==> config.mk <==
export PLATFORM = ihp-sg13g2
export DESIGN_NAME = rv32_hazard_ctrl
export DESIGN_NICKNAME = d
export VERILOG_FILES = /design/src/rtl/rv32_pipe_pkg.sv /design/src/rtl/rv32_hazard_cmp.sv /design/src/rtl/rv32_hazard_ctrl.sv
export SDC_FILE = /design/constraint.sdc
export NUM_CORES = 1
export LEC_CHECK = 0
export BUFFER_PORTS_ARGS = -buffer_cell sg13g2_buf_2
export CAP_MARGIN = 20
export CORE_MARGIN = 22
export CORE_UTILIZATION = 59
export DETAILED_ROUTE_END_ITERATION = 7
export PLACE_DENSITY = 0.88
export SETUP_SLACK_MARGIN = 0.05
export SYNTH_ARGS = -nofsm -noshare
export SYNTH_HDL_FRONTEND = slang
export SYNTH_SLANG_ARGS = --single-unit
==> constraint.sdc <==
create_clock -name clk -period 2.5 [get_ports clk]
set_input_delay 0.5 -clock clk [delete_from_list [all_inputs] [get_ports clk]]
set_output_delay 0.5 -clock clk [all_outputs]
set_load 0.02 [all_outputs]
==> src/rtl/rv32_pipe_pkg.sv <==
// Shared pipeline-control types for the RV32I hazard controller.
//  - hz_slot_t   : one scoreboard entry describing an in-flight instruction
//  - hz_action_e : per-cycle pipeline action, listed from lowest to highest priority
//  - FWD_REGFILE : forward-select encoding meaning "take operand from regfile"
package rv32_pipe_pkg;

    // Deepest supported forwarding network (stages past EX).
    localparam int MAX_FWD_STAGES = 6;
    // Slot rd field is sized for the widest register address we support;
    // narrower REG_AW values are zero-extended into it.
    localparam int MAX_REG_AW     = 8;
    localparam int FWD_REGFILE    = 0;

    typedef struct packed {
        logic                  valid;
        logic [MAX_REG_AW-1:0] rd;
        logic                  reg_write;
        logic                  is_load;
    } hz_slot_t;

    typedef enum logic [1:0] {
        HZ_ADVANCE = 2'd0,
        HZ_STALL   = 2'd1,
        HZ_FLUSH   = 2'd2,
        HZ_FREEZE  = 2'd3
    } hz_action_e;

endpackage

==> src/rtl/rv32_hazard_cmp.sv <==
// Per-operand dependency comparator.
// Scans the scoreboard for the youngest in-flight writer of rs and reports
// whether one exists, which forward select it maps to, and whether it is a load.
// Ports:
//  slots       in  FWD_STAGES scoreboard entries, slot 0 = instruction in EX
//  rs          in  REG_AW     source register read by the ID instruction
//  used        in  1          ID instruction actually reads rs
//  hit         out 1          a live writer of rs was found
//  sel         out SEL_W      forward select (winning slot index + 1), 0 when no hit
//  is_load_hit out 1          the winning writer is a load
module rv32_hazard_cmp
    import rv32_pipe_pkg::*;
#(
    parameter int FWD_STAGES = 2,
    parameter int REG_AW     = 5,
    parameter int SEL_W      = 3
) (
    input  hz_slot_t          slots [FWD_STAGES],
    input  logic [REG_AW-1:0] rs,
    input  logic              used,
    output logic              hit,
    output logic [SEL_W-1:0]  sel,
    output logic              is_load_hit
);

    logic [MAX_REG_AW-1:0] rs_ext;
    logic                  rs_live;

    assign rs_ext  = MAX_REG_AW'(rs);
    // x0 is hard-wired zero, so it never has a producer worth forwarding.
    assign rs_live = used && (rs != '0);

    // Walk from oldest to youngest so the youngest matching slot is the
    // last assignment and therefore wins.
    always_comb begin
        hit         = 1'b0;
        sel         = SEL_W'(FWD_REGFILE);
        is_load_hit = 1'b0;
        for (int j = FWD_STAGES - 1; j >= 0; j--) begin
            if (rs_live && slots[j].valid && slots[j].reg_write &&
                (slots[j].rd == rs_ext)) begin
                hit         = 1'b1;
                sel         = SEL_W'(j + 1);
                is_load_hit = slots[j].is_load;
            end
        end
    end

endmodule

==> src/rtl/rv32_hazard_ctrl.sv <==
// Hazard / forwarding controller for the RV32I pipeline.
// Keeps a scoreboard of destination registers in flight past ID, registers
// per-operand forward selects for EX, and raises load-use stalls, branch
// flushes and a global freeze while data memory back-pressures.
//
// mem_ready handshake: mem_ready=1 means data memory accepted/returned its
// access this cycle and the pipeline may move; mem_ready=0 means it did not,
// so every pipeline register (and all state here) holds unchanged.
//
// Ports:
//  clk, rst_n            clock (rising edge), asynchronous active-low reset
//  id_valid              ID holds a live instruction
//  id_rs1_addr/rs2_addr  source registers of the ID instruction
//  id_rs1_used/rs2_used  ID instruction reads rs1/rs2
//  id_rd_addr            destination of the ID instruction
//  id_reg_write          ID instruction writes rd
//  id_is_load            ID instruction is a load
//  ex_branch_taken       EX resolved a taken branch/jump
//  mem_ready             data memory progress (0 = back-pressure)
//  stall_if, stall_id    hold PC / IF-ID register
//  freeze                hold ID/EX, EX/MEM, MEM/WB registers
//  flush_id              squash IF/ID contents
//  bubble_ex             load NOP into ID/EX
//  fwd_sel_src1/src2     registered EX operand selects: 0=regfile, k=stage k past EX
//  stall_cycles          saturating count of cycles with stall_if=1
module rv32_hazard_ctrl
    import rv32_pipe_pkg::*;
#(
    parameter int REG_AW     = 5,
    parameter int FWD_STAGES = 2,
    parameter int LOAD_LAT   = 1,
    parameter int SEL_W      = 3,
    parameter int CNT_W      = 32
) (
    input  logic              clk,
    input  logic              rst_n,
    input  logic              id_valid,
    input  logic [REG_AW-1:0] id_rs1_addr,
    input  logic [REG_AW-1:0] id_rs2_addr,
    input  logic              id_rs1_used,
    input  logic              id_rs2_used,
    input  logic [REG_AW-1:0] id_rd_addr,
    input  logic              id_reg_write,
    input  logic              id_is_load,
    input  logic              ex_branch_taken,
    input  logic              mem_ready,
    output logic              stall_if,
    output logic              stall_id,
    output logic              freeze,
    output logic              flush_id,
    output logic              bubble_ex,
    output logic [SEL_W-1:0]  fwd_sel_src1,
    output logic [SEL_W-1:0]  fwd_sel_src2,
    output logic [CNT_W-1:0]  stall_cycles
);

    hz_slot_t   slots [FWD_STAGES];
    hz_slot_t   new_slot;
    hz_action_e action;

    logic             hit1, hit2;
    logic             load_hit1, load_hit2;
    logic [SEL_W-1:0] sel1, sel2;
    logic             load_use;

    rv32_hazard_cmp #(
        .FWD_STAGES (FWD_STAGES),
        .REG_AW     (REG_AW),
        .SEL_W      (SEL_W)
    ) u_cmp_rs1 (
        .slots       (slots),
        .rs          (id_rs1_addr),
        .used        (id_rs1_used),
        .hit         (hit1),
        .sel         (sel1),
        .is_load_hit (load_hit1)
    );

    rv32_hazard_cmp #(
        .FWD_STAGES (FWD_STAGES),
        .REG_AW     (REG_AW),
        .SEL_W      (SEL_W)
    ) u_cmp_rs2 (
        .slots       (slots),
        .rs          (id_rs2_addr),
        .used        (id_rs2_used),
        .hit         (hit2),
        .sel         (sel2),
        .is_load_hit (load_hit2)
    );

    // A load in slot j has its data forwardable only from stage LOAD_LAT+1
    // onward, i.e. a hit with sel <= LOAD_LAT is too early. With LOAD_LAT=0
    // every hit has sel >= 1, so this never fires.
    assign load_use = (hit1 && load_hit1 && (sel1 <= SEL_W'(LOAD_LAT))) ||
                      (hit2 && load_hit2 && (sel2 <= SEL_W'(LOAD_LAT)));

    // Priority: freeze > branch flush > load-use stall > advance.
    always_comb begin
        action = HZ_ADVANCE;
        if (!mem_ready) begin
            action = HZ_FREEZE;
        end else if (ex_branch_taken) begin
            action = HZ_FLUSH;
        end else if (load_use && id_valid) begin
            action = HZ_STALL;
        end
    end

    assign freeze    = (action == HZ_FREEZE);
    assign stall_if  = (action == HZ_FREEZE) || (action == HZ_STALL);
    assign stall_id  = stall_if;
    assign flush_id  = (action == HZ_FLUSH);
    assign bubble_ex = (action == HZ_FLUSH) || (action == HZ_STALL);

    // The ID instruction only enters the scoreboard when it actually moves
    // into EX; flush and stall both inject a bubble instead.
    always_comb begin
        new_slot = '0;
        if (action == HZ_ADVANCE) begin
            new_slot.valid     = id_valid;
            new_slot.rd        = MAX_REG_AW'(id_rd_addr);
            new_slot.reg_write = id_reg_write;
            new_slot.is_load   = id_is_load;
        end
    end

    always_ff @(posedge clk or negedge rst_n) begin
        if (!rst_n) begin
            for (int j = 0; j < FWD_STAGES; j++) begin
                slots[j] <= '0;
            end
            fwd_sel_src1 <= SEL_W'(FWD_REGFILE);
            fwd_sel_src2 <= SEL_W'(FWD_REGFILE);
        end else if (action != HZ_FREEZE) begin
            slots[0] <= new_slot;
            // Oldest slot falls off the end; the regfile writes before it
            // is read, so no forwarding is needed beyond this depth.
            for (int j = 1; j < FWD_STAGES; j++) begin
                slots[j] <= slots[j-1];
            end
            if (action == HZ_ADVANCE) begin
                fwd_sel_src1 <= sel1;
                fwd_sel_src2 <= sel2;
            end else begin
                fwd_sel_src1 <= SEL_W'(FWD_REGFILE);
                fwd_sel_src2 <= SEL_W'(FWD_REGFILE);
            end
        end
    end

    always_ff @(posedge clk or negedge rst_n) begin
        if (!rst_n) begin
            stall_cycles <= '0;
        end else if (stall_if && (stall_cycles != '1)) begin
            stall_cycles <= stall_cycles + CNT_W'(1);
        end
    end

endmodule

==> results.json, run 1 <==
{
  "run_status": "completed",
  "first_pass_iters": 4,
  "slew_headroom_pct": 86.0,
  "worstSetupPathType": "input pin to output pin",
  "fin_crit_sh_pct": 87.8,
  "cp_num_buf_inv": 2,
  "yosysWarnings": 1,
  "die-height_um": 135,
  "rsz0062_at_grt": "false",
  "synth_compound_area_share_pct": 4.49,
  "path_cells": "buf_2, xor2_1, or4_1, nor4_2, nor2_1, o21ai_1, and2_1, buf_2",
  "grt_pass1_wl_um": 13600,
  "finClkSkew_ns": 0.00601,
  "row_count": 23,
  "ys_top_cells_by_area": "dfrbpq_1 (51%), xnor2_1 (9.3%), xor2_1 (5.4%), nand2_1 (4.0%), nand4_1 (4.0%)",
  "fin_nets": 363,
  "max_slew.worst_pin.slew_ns": 0.350,
  "post-route-min-period_ns": 2.20,
  "insertion_delay_ns": 0.23,
  "core_um2": 7850,
  "routedWlPerCell_um": 26.1,
  "critPathSlowestCell": "nor4_2",
  "gp_congestion": 0.534,
  "path_common_cell": "buf_2",
  "synthSimpleGateAreaFrac_pct": 21.8,
  "leakagePower_nw": 174,
  "cts_root_buf": "buf_4",
  "via_count": 2103,
  "syn2layout_area_growth_pct": 14.5,
  "clk_path_buf_depth": 2,
  "tritoncts": "built",
  "yosysSeqAreaShare_pct": 51.5,
  "postCtsHoldBufs": 0,
  "drive_above_1_share_pct": 22.5,
  "ys_seq_elements": 51,
  "startpoint_type": "input pin",
  "start_util_pct": 61.8,
  "ios": 67,
  "hold_violations": 0,
  "grt_pass1_vias": 2152,
  "synthesis.area_um2": 4850,
  "fmax_ghz": 0.455,
  "syn_inst": 260,
  "finalSetupViolCount": 0,
  "stdcell_count": 342,
  "drt_iter0_drc": 159,
  "synth_top_area_cell": "dfrbpq_1",
  "grt_use_total_pct": 6.92,
  "synth.most_common_cell": "dfrbpq_1",
  "drc": 0,
  "cts_resized": 0,
  "grt_max_degree": 9,
  "antenna_found_initial": 0,
  "power_density_nw_per_um2": 315,
  "synth_xor_area_share_pct": 14.7,
  "synth_cell_type_count": 26,
  "viasPerCell": 6.15,
  "synth_top_area_share_pct": 51.5,
  "totalWireLength_um": 8930,
  "crit_path_end_kind": "output pin",
  "drv_slew": 0,
  "synthTopCellsByCount": "dfrbpq_1 (51), xnor2_1 (31), nand2_1 (27)",
  "hpwl_um": 7170,
  "maxCapViolations": 0,
  "fin_setup_tns_ns": 0,
  "clkTransAtPathRegs_ns": 0.04,
  "n_antenna_cell": 0,
  "dieArea_um2": 18100,
  "min_path_type": "flop to flop",
  "numPortBuffers": 64,
  "synth_comb_area_leader": "simple AND/OR/NAND/NOR gates",
  "setup_ws_ns": 0.304,
  "cp.required_ns": 2.00,
  "htreeDepth": 3,
  "synthFlopType": "dfrbpq_1",
  "crit_fanout": 4,
  "globalRouteOverflowTotal": 0,
  "vdd.ir_drop.worst_v": 0.00256,
  "avgSynthCellArea_um2": 18.7,
  "placed_cells": 328,
  "arrival_ns": 1.70,
  "muxShareOfSynthArea_pct": 2.99,
  "antenna_left": 0,
  "cts_setup_buffers": 0,
  "fillers": 372,
  "pre_cts_ws_ns": 0.334,
  "clock-sinks": 51,
  "dieWidth_um": 135,
  "cp_slowest_stage_delay_ns": 0.25,
  "n_tap_cell": 0,
  "drv_fanout": 0,
  "path_delay_family": "simple AND/OR/NAND/NOR gates",
  "numCtsBuffers": 9
}
==> logic make-up (layout without fill, tap and decap cells) <==
family | after synthesis | after routing
buffers and inverters | 23 | 104
XOR/XNOR | 49 | 49
multiplexers | 8 | 8
other | 1 | 2
AO/OA/AOI/OAI | 21 | 21
flip-flops | 51 | 51
AND/OR/NAND/NOR | 107 | 107
==> final cells by class <==
class | count | area, µm² | area share, %
tie cells | 2 | 14.5 | 0.261
clock buffers | 9 | 131 | 2.35
repair buffers | 79 | 689 | 12.4
multi-input cells | 185 | 2130 | 38.4
flip-flops and latches | 51 | 2500 | 45.0
clock inverters | 5 | 27.2 | 0.490
inverters | 11 | 59.9 | 1.08
==> flip-flops by register name, summed over array words and instances (netlist names) <==
name and flops:
fwd_sel_src1 2, fwd_sel_src2 2, slots 15, stall_cycles 32
==> per-stage QoR <==
step	area [µm²]	hold WS (ns)	util, %	power (mW)
after floorplan	4860	0.279	-	1.37
after global placement	5400	0.279	68.8	1.45
after detailed placement	5400	0.283	68.8	1.45
after CTS	5550	0.297	70.8	1.76
after global routing	5550	0.312	70.8	1.81
final	5550	0.291	70.8	1.75
==> worst min-delay path: cells and delay by family (launching register included) <==
family	cells	cell delay, ns
flops	1	0.18
buf+inv	1	0.04
compound gates	1	0.05
==> where the power goes <==
group          internal (mW)  switching, mW  total (mW)
sequential              1.19         0.0535        1.24
clock                  0.139          0.175       0.313
combinational         0.0883          0.108       0.197
total                   1.41          0.336        1.75
==> metal layers <==
metal   vias to the layer above  global-route usage, %  wire length, µm
Metal5                        -                      0                0
Metal4                        0                      0              328
Metal3                       53                   10.3             3840
Metal2                      942                   18.4             4760
Metal1                     1108                      -                -
==> final timing paths <==
check	end	slack, ns	cells after the start	start
worst min register to register	fwd_sel_src2[0]	0.29	2	fwd_sel_src2[0]
worst max-delay path	bubble_ex	0.30	8	id_rs2_addr[1]
max in group asynchronous	stall_cycles[30]	1.51	3	rst_n
worst min-delay path	fwd_sel_src2[0]	0.29	2	fwd_sel_src2[0]
worst max register to register	stall_cycles[26]	0.81	7	stall_cycles[0]
min in group asynchronous	slots[12]	0.50	1	rst_n
==> placed cells by master, fill, tap and decap left out <==
| cell | Yosys | final |
|---|---|---|
| xnor2_1 | 31 | 31 |
| o21ai_1 | 15 | 15 |
| nor4_1 | 5 | 5 |
| buf_1 | 8 | 15 |
| nand4_1 | 18 | 18 |
| and3_1 | 3 | 3 |
| tielo | 1 | 2 |
| and4_1 | 7 | 7 |
| dfrbpq_1 | 51 | 51 |
| mux2_1 | 8 | 8 |
| nor3_1 | 7 | 7 |
| a221oi_1 | 3 | 3 |
| buf_4 | 0 | 9 |
| or4_1 | 2 | 2 |
| nor4_2 | 2 | 2 |
| or3_1 | 1 | 1 |
| nor2_1 | 4 | 4 |
| nor3_2 | 2 | 2 |
| inv_1 | 11 | 16 |
| buf_2 | 0 | 64 |
| nand2b_1 | 2 | 2 |
| a21o_1 | 3 | 3 |
| nand2_1 | 27 | 27 |
| or2_1 | 5 | 5 |
| nand3_1 | 17 | 17 |
| and2_1 | 5 | 5 |
| xor2_1 | 18 | 18 |
Note: power is estimated with default switching activity, not from simulation.
==> run 2: changes to the inputs <==
PLACE_DENSITY = 0.87   (was 0.88)
SYNTH_HIERARCHICAL = 1   (was not set)
==> run 2 against run 1 <==
  * Synthesized cell count grew 5.4%
  * Highest routed layer unchanged
  * Register-to-register slack lost 0.31 ns
  * Critical endpoint is now stall_if
  * Flip-flop and latch count up 3
  * Final area increased by 8.0%
  * Sequential power up 6%
  * Power up 6.0%
  * Non-clock buffer count is 3 higher
  * Worst hold slack better by 0.0039 ns
  * Area after synthesis up 5.9%
==> results.json, run 2 <==
{
  "clk_path_buf_depth": 2,
  "min_path_type": "flop to flop",
  "slew_headroom_pct": 89.7,
  "cp_slowest_stage_delay_ns": 0.16,
  "globalRouteOverflowTotal": 0,
  "ys_top_cells_by_area": "dfrbpq_1 (51%), xnor2_1 (9.0%), xor2_1 (4.8%), a21o_1 (4.0%), mux2_1 (3.9%)",
  "largest_register": "stall_cycles",
  "syn2layout_area_growth_pct": 16.7,
  "synth_top_area_share_pct": 51.5,
  "r2r_setup_slack_ns": 0.50,
  "crit_fanout": 7,
  "grt_use_total_pct": 7.03,
  "min-delay-start": "stall_cycles[20]",
  "postCtsHoldBufs": 0,
  "critPathSlowestCell": "nand4_1",
  "yosysWarnings": 5,
  "fin_nets": 391,
  "tritoncts": "built",
  "drc": 0,
  "layout_common_cells": "buf_2 (66), dfrbpq_1 (54), xnor2_1 (32), nand2_1 (18), xor2_1 (17)",
  "ys_seq_elements": 54,
  "fin_crit_sh_pct": 92.2,
  "yosysSeqAreaShare_pct": 51.5,
  "n_tap_cell": 0,
  "fin_setup_tns_ns": 0,
  "vdd.ir_drop.worst_v": 0.00350,
  "wl_metal4_um": 226,
  "synthesis.area_um2": 5140,
  "cp_num_buf_inv": 4,
  "path_cells": "buf_2, xor2_1, nor4_2, nand4_1, buf_4, mux2_1, and2_1, a22oi_1, o21ai_1, buf_1, buf_2",
  "clock-sinks": 54,
  "max_slew.worst_pin.slew_ns": 0.258,
  "path_common_cell": "buf_2",
  "rsz0062_at_grt": "false",
  "row_count": 24,
  "post-route-min-period_ns": 2.30,
  "maxCapViolations": 0,
  "ios": 67,
  "start_util_pct": 60.8,
  "finalSetupViolCount": 0,
  "syn_inst": 274,
  "wl_metal3_um": 3790,
  "final_common_cell": "buf_2",
  "n_antenna_cell": 0,
  "drive_above_1_share_pct": 23.2,
  "numCtsBuffers": 9,
  "numPortBuffers": 66,
  "antenna_found_initial": 0,
  "synthFlopType": "dfrbpq_1",
  "synth_top_area_cell": "dfrbpq_1",
  "gp_congestion": 0.544,
  "whs_endpoint": "stall_cycles[20]",
  "synthTopCellsByCount": "dfrbpq_1 (54), xnor2_1 (32), nand2_1 (18)",
  "clkTransAtPathRegs_ns": 0.05,
  "synth_cell_type_count": 30,
  "antenna_left": 0,
  "drt_iter0_drc": 124,
  "arrival_ns": 1.80,
  "fillers": 413,
  "first_pass_iters": 4,
  "startpoint_type": "input pin",
  "worstReg2RegStart": "slots[14]",
  "synth.most_common_cell": "dfrbpq_1",
  "hold_violations": 0,
  "viasPerCell": 5.77,
  "run_status": "completed",
  "grt_pass1_wl_um": 14700,
  "wl_metal2_um": 5460,
  "ff2ff_path_depth": 13,
  "holdPathStages": 1,
  "via_count": 2118,
  "insertion_delay_ns": 0.23,
  "fmax_ghz": 0.434,
  "finClkSkew_ns": 0.00496,
  "drv_fanout": 0,
  "worstSetupPathType": "input pin to output pin",
  "path_delay_family": "buffers and inverters",
  "r2r-end": "stall_cycles[25]",
  "top_layer": "Metal4",
  "dieArea_um2": 18900,
  "power_density_nw_per_um2": 310,
  "largest_reg_flops": 32,
  "crit_path_end_kind": "output pin",
  "grt_pass1_vias": 2218,
  "hpwl_um": 7720,
  "htreeDepth": 3,
  "avgSynthCellArea_um2": 18.8,
  "core_um2": 8450,
  "totalWireLength_um": 9470,
  "grt_max_degree": 9,
  "top_regs": "stall_cycles (32), slots (16)",
  "cp.required_ns": 2.00,
  "drv_slew": 0,
  "routedWlPerCell_um": 25.8,
  "fin_util_pct": 71.0,
  "leakagePower_nw": 182,
  "die-height_um": 137,
  "dieWidth_um": 137,
  "cts_root_buf": "buf_4"
}
==> run 2: cell families after synthesis <==
family | count (synthesis) | synth area share [%]
AND/OR/NAND/NOR | 116 | 22.7
flip-flops | 54 | 51.5
XOR/XNOR | 49 | 13.8
buffers and inverters | 21 | 2.93
AO/OA/AOI/OAI | 20 | 4.73
multiplexers | 11 | 3.88
other | 3 | 0.424
==> run 2: how the worst max path moves through the flow <==
stage                              start               end  slack, ns  cells past startpoint
after floorplan           id_rs2_addr[3]          stall_if       0.32                      9
after global placement    id_rs2_addr[3]   stall_cycles[9]       0.17                     12
after detailed placement  id_rs2_addr[3]  stall_cycles[25]        0.1                     13
after CTS                 id_rs2_addr[3]          stall_if       0.14                     10
after global routing      id_rs1_addr[1]          stall_if       0.09                     11
final                     id_rs2_addr[1]          stall_if       0.20                     11
==> run 2: area by class of cell <==
type | count | area (µm²) | area share (%)
Clock buffer | 9 | 131 | 2.18
Clock inverter | 2 | 10.9 | 0.181
Inverter | 10 | 54.4 | 0.907
Multi-Input combinational cell | 196 | 2330 | 38.9
Sequential cell | 54 | 2650 | 44.1
Tie cell | 14 | 102 | 1.69
Timing Repair Buffer | 82 | 722 | 12.0
==> run 2: per-stage QoR <==
step	worst slack [ns]	total power, mW	hold slack, ns	std cells	cell area [µm²]
floorplan	0.323	1.46	0.309	285	5220
global placement	0.175	1.55	0.279	355	5830
detailed placement	0.0968	1.56	0.283	355	5830
CTS	0.139	1.86	0.297	366	5970
global route	0.0863	1.92	0.315	367	6000
finish	0.196	1.86	0.295	367	6000
==> run 2: report_power, final <==
| group | internal, mW | switching (mW) |
|---|---|---|
| clock network | 0.135 | 0.174 |
| registers | 1.27 | 0.0566 |
| logic | 0.107 | 0.118 |
==> run 2: what timing repair did <==
item,in CTS,in global routing
resized for setup,0,1
setup endpoints to repair,0,2
setup buffers,0,1
==> run 2: layer usage <==
| layer | up-vias | track usage [%] |
|---|---|---|
| Metal2 | 937 | 18.9 |
| Metal4 | 0 | 0.319 |
| Metal1 | 1148 | - |
| Metal5 | - | 0 |
| Metal3 | 33 | 10.1 |
==> run 2: worst reg2reg max path: stages (launching register included) <==
cell,delay (ns)
dfrbpq_1,0.23
xor2_1,0.13
nor4_2,0.13
nand4_1,0.16
buf_4,0.12
mux2_1,0.13
and2_1,0.10
a22oi_1,0.07
o21ai_1,0.10
buf_1,0.15
buf_1,0.13
and3_1,0.20
nand3_1,0.12
xnor2_1,0.11
